**src/rtl/prach_hb2_pair_sched.sv**
```systemverilog
// prach_hb2_pair_sched
// Front-end scheduler for the channelised half-band decimator. Each channel's
// even-frame sample is parked in a small pair memory. When the same channel's
// odd-frame sample arrives, the even/odd pair is emitted one clock later.
// The block also tracks frame alignment and flags sync and channel-order errors.

module prach_hb2_pair_sched #(
   parameter int NUM_CHANNEL      = 32,
   parameter int NUM_CHANNEL_USED = 24,
   parameter int WIDTH            = 16
) (
   input  logic             clk,
   input  logic             rst_n,
   input  logic [WIDTH-1:0] din_dq,
   input  logic             din_dv,
   input  logic [7:0]       din_chn,
   input  logic             sync_in,
   output logic [WIDTH-1:0] dout_dp1,
   output logic [WIDTH-1:0] dout_dp2,
   output logic             dout_dv,
   output logic [7:0]       dout_chn,
   output logic             sync_out,
   output logic             locked,
   output logic             err_sync,
   output logic             err_order
);

   // A channel number is legal only if it is an active channel and also fits
   // in the TDM frame.
   localparam int CHN_LIMIT = (NUM_CHANNEL_USED < NUM_CHANNEL) ? NUM_CHANNEL_USED : NUM_CHANNEL;
   localparam int ADDR_W = (NUM_CHANNEL_USED > 1) ? $clog2(NUM_CHANNEL_USED) : 1;
   localparam logic [7:0] LAST_CHN  = 8'(NUM_CHANNEL_USED - 1);
   localparam logic [7:0] CHN_LIM8  = 8'(CHN_LIMIT);

   typedef enum logic [1:0] {
      HUNT = 2'd0,
      EVEN = 2'd1,
      ODD  = 2'd2
   } state_t;

   state_t            state_q, state_d;
   logic [7:0]        expChn_q, expChn_d;
   logic              memWe;
   logic              pairOut;
   logic              errSync_d;
   logic              errOrder_d;
   logic              chnInRange;
   logic [ADDR_W-1:0] memAddr;
   logic [WIDTH-1:0]  pairMem [NUM_CHANNEL_USED];

   assign chnInRange = (din_chn < CHN_LIM8);
   assign memAddr    = din_chn[ADDR_W-1:0];
   assign locked     = (state_q == EVEN) || (state_q == ODD);

   // Decide, for each valid sample, whether it is stored, paired or rejected,
   // and where the alignment tracker goes next. Idle cycles leave everything as is.
   always_comb begin
      state_d    = state_q;
      expChn_d   = expChn_q;
      memWe      = 1'b0;
      pairOut    = 1'b0;
      errSync_d  = 1'b0;
      errOrder_d = 1'b0;
      if (din_dv) begin
         case (state_q)
            HUNT: begin
               if (sync_in) begin
                  if (din_chn == 8'd0) begin
                     memWe    = 1'b1;
                     expChn_d = 8'd1;
                     state_d  = EVEN;
                  end else begin
                     errOrder_d = 1'b1;
                  end
               end
            end
            EVEN, ODD: begin
               if (sync_in) begin
                  if (din_chn == 8'd0) begin
                     if (!((state_q == EVEN) && (expChn_q == 8'd0))) begin
                        errSync_d = 1'b1;
                     end
                     memWe    = 1'b1;
                     expChn_d = 8'd1;
                     state_d  = EVEN;
                  end else begin
                     errSync_d  = 1'b1;
                     errOrder_d = 1'b1;
                     expChn_d   = 8'd0;
                     state_d    = HUNT;
                  end
               end else if ((din_chn != expChn_q) || !chnInRange) begin
                  errOrder_d = 1'b1;
                  expChn_d   = 8'd0;
                  state_d    = HUNT;
               end else begin
                  if (state_q == EVEN) begin
                     memWe = 1'b1;
                  end else begin
                     pairOut = 1'b1;
                  end
                  if (din_chn == LAST_CHN) begin
                     expChn_d = 8'd0;
                     state_d  = (state_q == EVEN) ? ODD : EVEN;
                  end else begin
                     expChn_d = expChn_q + 8'd1;
                  end
               end
            end
            default: begin
               expChn_d = 8'd0;
               state_d  = HUNT;
            end
         endcase
      end
   end

   // Pair memory holds the even-frame sample of each channel; it needs no reset
   // because it is always written before it is read.
   always_ff @(posedge clk) begin
      if (memWe) begin
         pairMem[memAddr] <= din_dq;
      end
   end

   // Alignment state and registered outputs; pair data holds between outputs.
   always_ff @(posedge clk or negedge rst_n) begin
      if (!rst_n) begin
         state_q   <= HUNT;
         expChn_q  <= 8'd0;
         dout_dp1  <= '0;
         dout_dp2  <= '0;
         dout_dv   <= 1'b0;
         dout_chn  <= 8'd0;
         sync_out  <= 1'b0;
         err_sync  <= 1'b0;
         err_order <= 1'b0;
      end else begin
         state_q   <= state_d;
         expChn_q  <= expChn_d;
         dout_dv   <= pairOut;
         sync_out  <= pairOut && (din_chn == 8'd0);
         err_sync  <= errSync_d;
         err_order <= errOrder_d;
         if (pairOut) begin
            dout_dp1 <= pairMem[memAddr];
            dout_dp2 <= din_dq;
            dout_chn <= din_chn;
         end
      end
   end

endmodule

```
**config.mk**
```make
export PLATFORM = asap7
export DESIGN_NAME = prach_hb2_pair_sched
export DESIGN_NICKNAME = d
export VERILOG_FILES = /design/src/rtl/prach_hb2_pair_sched.sv
export SDC_FILE = /design/constraint.sdc
export NUM_CORES = 1
export LEC_CHECK = 0
export BUFFER_PORTS_ARGS = -buffer_cell BUFx2_ASAP7_75t_R
export CAP_MARGIN = 20
export CORE_MARGIN = 2
export CORE_UTILIZATION = 23
export CORNER = TC
export CTS_BUF_LIST = BUFx16f_ASAP7_75t_R
export DETAILED_ROUTE_END_ITERATION = 6
export PLACE_DENSITY = 0.39
export SYNTH_ARGS = -nofsm -noshare
export SYNTH_HDL_FRONTEND = slang
export SYNTH_SLANG_ARGS = --single-unit
```
**constraint.sdc**
```tcl
# times in ps, capacitances in fF
create_clock -name clk -period 410 [get_ports clk]
set_input_delay 82 -clock clk [delete_from_list [all_inputs] [get_ports clk]]
set_output_delay 82 -clock clk [all_outputs]
set_load 10 [all_outputs]
```
==> metrics.md, run 1 <==
| Metric | Value |
|---|---|
| Status | finished, final reports clean |
| Worst-path clk slew | around 17 ps |
| Crit path cell chain | XNOR2x2, INVx1, BUFx2 |
| Vias in the first global route | slightly below 20000 |
| Fin crit share | approximately 93% |
| Async SR Flop Fraction | a little under an eighth |
| Buffers on Ports | between 70 and 80 |
| CP startpoint kind | register |
| Max clock buf depth | 3 |
| Avg Cell Area, Syn | ~0.12 um2 |
| Pin count of the biggest net entering global routing | 64 |
| Min-delay worst type | input port to async pin |
| RR Startpoint | expChn_q[4]$_DFFE_PN0P_ |
| Critical Path Sink | locked |
| Register area share after synthesis | 41.1% |
| Die ar. | 1700 um2 |
| Worst-Skew Late Latency | approximately 87 ps |
| Fin. max-slew vios | 0 |
| Max frequency | 2630 MHz |
| Clock Power Share | 40.2% |
| Layout fillers | around 6000 |
| GRT Overall Usage | 6.61% |
| Pint | 1.82 mW |
| Initial drt markers | 578 |
| Final setup viols | 0 |
| Placed cell area | between 300 and 400 um2 |
| Maxcap violations | 0 |
| Via density | 7.91 |
| Die width | 41.3 um |
| Worst vdd ir | 3.27 mV |
| # placed instances | roughly 2900 |
| First-pass GRT wire length | 13.7 mm |
| Finished Cell Area | 339 um2 |
| Initial DRT Pass Iterations | 5 |
| Power share of the sequential group | 49.0% |
| Core area | 1380 um2 |
| Fin nets | 2620 |
| Cts hold-fix bufs | 0 |
| DR WL/cell | 3.33 um |
| Drt drc | 0 |
| Cell taking the most area after synthesis | DFFHQNx1 |
| Skew final | 12.4 ps |
| CTS buffer count | 27 |
| Site Rows | 137 |
| Ys flop type | DFFHQNx1 |
| Fin Setup TNS | 0 ps |
| Routed via count | ~23000 |
| RSZ-0062 raised after global routing | false |
| CTS tree | built |
| Detail Route Antenna Nets | 0 |
| Synth cell types | 36 |
| CP Capture Type | output pin |
| H-tree depth | 1 |
| Post-Synthesis Cells | 2589 |
| Fin crit period | 381 ps |
| Leak | 337 nW |
| Switch Pwr | 0.679 mW |
| CP max stage cell | DFFASRHQNx1 |
| Placer congestion estimate | 0.539 |
| Fraction of layout cells with a size suffix above 1 | 31.5% |
| Root buf cell | BUFx16f |
| #FFs+latches synth | about 440 |
| Largest fanout on the critical path | 11 |
| Reg2Reg Capture Point | pairMem[18][3]$_DFFE_PP_ |
| Register-to-Register Setup Slack | 41 ps |
| Critical Setup Path Class | register to output pin |
| Overall power | 2.49 mW |
| Power Dens Cells | approximately 7400 nW/um2 |
| Finished Layout Cells | 2953 |
| R2R depth | 7 |
| Synth warnings | 1 |
| Final-report hold violation count | 0 |
| Post-CTS Resized | 0 |
| Main area contributors after synthesis | DFFHQNx1 35%, AO21x1 13%, OA21x2 11%, INVx1 6.1%, DFFASRHQNx1 6.1% |
| Final wirelength | approximately 9.8 mm |
| Worst Path Required | 328 ps |
| HPWL after DPL | 6.28 mm |
| Sink Count | 435 |
| Gr ovfl total | 0 |
| Slew margin rel. | ~35% |
| Synth Cell Area | about 320 um2 |
| # IOs | 73 |
| WP data arrival | 299 ps |
| Post-CTS setup buffers | 0 |
| Gate power share | 10.8% |
| Die H | 41.3 um |
| Switching fraction of total power | 27.2% |
| # diodes | 0 |
| Starting density of the core | 23.2% |
| Worst Setup SP | state_q[1]$_DFFE_PN0P_ |
| Worst Tran Pin Value | 207 ps |
| Layout area overhead | 6.10% |
| Max incr delay on CP | 101 ps |
| Share of the synthesized area in the top cell type | 35.1% |
[cell usage in the layout (no fill, tap or decap), types with 19 or more instances in the layout]
cell         count
AO21x1         480
INVx1          445
DFFHQNx1       384
OA21x2         340
NAND2x1        136
OA211x2        124
AND3x1          98
BUFx2           70
AND2x2          58
DFFASRHQNx1     51
TIEHIx1         51
NOR2x1          49
BUFx3           42
BUFx6f          36
AO31x2          32
BUFx16f         30
AO221x1         27
OR3x2           21
OA33x2          19
[per-layer routing]
layer	vias to the layer above	part of all wire, %	wire length, um	global-route usage [%]
M7	-	0	0	0
M6	0	0	0	0
M5	0	1.4	141	0.797
M4	84	6.8	670	1.11
M3	1064	47	4630	13.3
M2	13601	45	4410	16.8
M1	8623	-	-	-
[through the flow]
| stage | hold slack [ps] | util [%] | setup WS, ps |
|---|---|---|---|
| final | 18.2 | 24.6 | 29.4 |
| after global routing | 13.3 | 24.6 | 14.9 |
| after CTS | 10.8 | 24.6 | 19.4 |
| after detailed placement | 64.7 | 23.8 | 18.0 |
| after global placement | 64.9 | 23.8 | 18.6 |
| after floorplan | 56.5 | - | 48.7 |
[final cells by class]
class                   count  area (um2)  share of cell area, %
clock buffers              30        9.62                   2.84
clock inverters            17        1.15                  0.340
inverters                 445        19.5                   5.75
multi-input cells        1479         150                   44.3
flip-flops and latches    435         131                   38.8
well taps                 343        10.0                   2.95
tie cells                  51        2.23                  0.658
repair buffers            153        15.0                   4.43
[worst min-delay path by stage]
| stage | end | depth (start not counted) | start |
|---|---|---|---|
| finish | dout_dp2[14]$_DFFE_PN0P_ | 1 | rst_n |
| detailed placement | pairMem[17][7]$_DFFE_PP_ | 2 | pairMem[17][7]$_DFFE_PP_ |
| global placement | pairMem[17][3]$_DFFE_PP_ | 2 | pairMem[17][3]$_DFFE_PP_ |
| CTS | dout_dp2[14]$_DFFE_PN0P_ | 1 | rst_n |
| floorplan | dout_chn[4]$_DFFE_PN0P_ | 1 | dout_chn[4]$_DFFE_PN0P_ |
| global route | dout_dp2[14]$_DFFE_PN0P_ | 1 | rst_n |
[power groups by stage]
stage	combinational [mW]	sequential (mW)	clock, mW
after global routing	0.281	1.22	1.06
final	0.268	1.22	1.00
after floorplan	0.203	1.26	0
after CTS	0.271	1.22	1.02
after detailed placement	0.270	1.26	0
after global placement	0.271	1.26	0
[kinds of logic after synthesis]
group           after synthesis  share of synthesized area, %
compound gates             1057                          34.9
buf+inv                     674                          11.9
flops                       435                          41.1
simple gates                417                          11.8
xor+xnor                      5                         0.251
other cells                   1                        0.0137
[state kept, by name, summed over array words and instances, names as in the netlist]
name and flops:
dout_dp1 16, state_q 2, dout_dp2 16, pairMem 384, expChn_q 5, dout_chn 8
dout_dv 1, err_sync 1, sync_out 1, err_order 1
[cells in the mapped netlist (all sizes together), types with 4 or more instances]
| cell type | instances |
|---|---|
| DFFASRHQN | 51 |
| AO21 | 480 |
| BUF | 229 |
| OR5 | 5 |
| OA33 | 19 |
| AND4 | 12 |
| AO221 | 27 |
| AND3 | 98 |
| AOI21 | 6 |
| DFFHQN | 384 |
| OA211 | 124 |
| AO31 | 32 |
| NAND2 | 136 |
| INV | 445 |
| XNOR2 | 4 |
| NOR2 | 49 |
| OA31 | 18 |
| OR4 | 17 |
| AND2 | 58 |
| OR3 | 36 |
| OA21 | 340 |
| OAI21 | 6 |
[critical path, delay by kind of cell (launching register included)]
family | cells | cell delay, ps
flip-flops | 1 | 101
buffers and inverters | 2 | 59
XOR/XNOR | 1 | 55
Power figures use the tool's default switching activity.
==> run 2, diff against run 1 <==
- PLACE_DENSITY: 0.39 -> not set
==> run 2 against run 1 <==
  * Worst setup slack got worse by 7.9 ps
  * Largest power group unchanged
  * Sequential cell count did not move
  * Cell count rose by 0.14%
  * Critical path depth rose by 3
  * The run now ends with max-slew violations unresolved
  * Non-clock buffer count rose by 4
  * Maximum frequency fell by 2.0%
  * Cell area fell by 0.19%
  * Total power fell by 2.6%
  * Critical path type is now register to register
==> metrics.md, run 2 (same netlist as run 1, synthesis figures left out) <==
| Metric | Value |
|---|---|
| Worst path bufs/invs | 1 (-1) |
| Fraction of layout cells with a size suffix above 1 | 31.5% (about the same) |
| Initial DRT Pass Iterations | 4 (-1) |
| Pre-CTS WS | 18.1 ps (+0.0593 ps) |
| Die H | 41.3 um (unchanged) |
| # diodes | 0 (unchanged) |
| Pin count of the biggest net entering global routing | 121 (+89%) |
| GRT Overall Usage | 5.64% (-0.97 points) |
| # IOs | 73 (unchanged) |
| Fin Setup TNS | 0 ps (unchanged) |
| RSZ-0062 raised after global routing | false |
| Overall power | 2.43 mW (-2.6%) |
| Instance count on the critical path | 6 (+3) |
| Reg2Reg Capture Point | pairMem[5][8]$_DFFE_PP_ |
| Initial drt markers | 629 (+8.8%) |
| Maxcap violations | 0 (unchanged) |
| Skew final | 13.4 ps (+1.04 ps) |
| Largest fanout on the critical path | 56 (+45) |
| H-tree depth | 1 (unchanged) |
| Drt drc | 0 (unchanged) |
| WP data arrival | 451 ps (+153 ps) |
| Worst vdd ir | 5.01 mV (+53%) |
| DR WL/cell | 2.85 um (-15%) |
| HPWL after DPL | 5.41 mm (-14%) |
| Hold path startpoint | sync_in |
| Slew margin rel. | -15.6% (-51 points) |
| Fin crit period | 388 ps (+7.91 ps) |
| Leak | 335 nW (-0.44%) |
| Routed via count | 23180 (-0.82%) |
| Reg with most FFs | pairMem |
| Crit path cell chain | AO22x1, OR5x1, OAI21x1, BUFx10, AO21x1, OA21x2 |
| CP top delay family | compound AO/OA/AOI/OAI gates |
| Post-CTS setup buffers | 0 (unchanged) |
| Max incr delay on CP | 81 ps (-20 ps) |
| Core area | 1380 um2 (unchanged) |
| Worst-path clk slew | 16 ps (about the same) |
| Most common cell after layout, fill and taps aside | AO21x1 |
| CP startpoint kind | register |
| Power Dens Cells | 7190 nW/um2 (-2.4%) |
| Layout fillers | 5816 (-2.7%) |
| CP Capture Type | register |
| Min-delay worst type | input port to register |
| Fin nets | 2623 (+0.11%) |
| Max frequency | 2570 MHz (-2.0%) |
| Status | finished, violations left |
| Critical Setup Path Class | register to register |
| Register-to-Register Setup Slack | 22 ps (-19 ps) |
| Biggest regs | pairMem x384, dout_dp1 x16, dout_dp2 x16 |
| R2R depth | 6 (-1) |
| Max clock buf depth | 3 (unchanged) |
| Worst Tran Pin Value | 370 ps (+163 ps) |
| Cts hold-fix bufs | 0 (unchanged) |
| Vias in the first global route | 19322 (-2.3%) |
| Failing checks | max-slew violations |
| Fin. max-slew vios | 65 (+65) |
| CP max stage cell | DFFASRHQNx1 |
| Die width | 41.3 um (unchanged) |
| Via density | 7.84 (-0.96%) |
| CTS buffer count | 26 (-3.7%) |
| Detail Route Antenna Nets | 0 (unchanged) |
| Setup ws final | 21.5 ps (-7.91 ps) |
| RR Startpoint | expChn_q[3]$_DFFE_PN0P_ |
| Hold path endpoint | err_sync$_DFF_PN0_ |
| Worst-Skew Late Latency | 86 ps (about the same) |
| Placer congestion estimate | 0.556 (+3.1%) |
| Max FFs per register | 384 (unchanged) |
| Layout area overhead | 5.90% |
| Worst Path Required | 473 ps (+145 ps) |
| Hold depth | 2 |
| Fin crit share | 94.7% (+1.9 points) |
| Gr ovfl total | 0 (unchanged) |
| Final wirelength | 8.43 mm (-14%) |
| Sink Count | 435 (unchanged) |
| Buffers on Ports | 72 (unchanged) |
| Starting density of the core | 23.2% (unchanged) |
| Post-CTS Resized | 0 (unchanged) |
| Most frequent cells in the layout | 480 x AO21x1, 448 x INVx1, 384 x DFFHQNx1, 340 x OA21x2, 136 x NAND2x1 |
| Site Rows | 137 (unchanged) |
| CTS tree | built |
| Final-report hold violation count | 0 (unchanged) |
| First-pass GRT wire length | 12.1 mm (-11%) |
| Final setup viols | 0 (unchanged) |
| Root buf cell | BUFx16f |
| Die ar. | 1700 um2 (unchanged) |
[run 2: cell types whose count changed in the layout (fill, tap and decap cells not counted), sizes merged]
cell	previous run	this run
BUF	183	184
CKINVDC	0	1
INV	462	464
[run 2: metrics by stage]
step | hold slack (ps) | instances | util (%) | area, um2
2_1_floorplan | 56.5 | 2639 | - | 322
3_3_place_gp | 63.8 | 2910 | 23.8 | 328
3_5_place_dp | 62.5 | 2910 | 23.8 | 328
4_1_cts | 17.4 | 2957 | 24.6 | 338
5_1_grt | 20.8 | 2957 | 24.6 | 338
6_report | 25.9 | 2957 | 24.6 | 338
[run 2: area by class of cell]
cell class	count	area [um2]	area share (%)
clock buffers	27	8.66	2.56
clock inverters	20	1.59	0.470
flip-flops and latches	435	131	38.8
repair buffers	157	14.9	4.41
multi-input cells	1479	150	44.4
well taps	343	10.0	2.96
inverters	445	19.5	5.76
tie cells	51	2.23	0.660
[run 2: routing by layer]
metal | up-vias | global-route usage (%) | routed length, um
M5 | 2 | 0.795 | 149
M1 | 8630 | - | -
M7 | - | 0 | 0
M2 | 13095 | 14.5 | 3500
M6 | 0 | 0 | 0
M3 | 1354 | 10.8 | 3860
M4 | 99 | 1.36 | 921
[run 2: where the power goes]
part	internal (mW)	switching [mW]
combinational	0.0871	0.173
sequential	1.21	0.0113
clock	0.470	0.475
[run 2: how the worst max path moves through the flow]
stage	start	endpoint	slack, ps
2_1_floorplan	din_chn[3]	pairMem[6][10]$_DFFE_PP_	49
3_3_place_gp	din_chn[1]	pairMem[23][14]$_DFFE_PP_	19
3_5_place_dp	din_chn[5]	dout_dp1[11]$_DFFE_PN0P_	18
4_1_cts	state_q[1]$_DFFE_PN0P_	locked	22
5_1_grt	state_q[1]$_DFFE_PN0P_	locked	18
6_report	expChn_q[3]$_DFFE_PN0P_	pairMem[5][8]$_DFFE_PP_	22
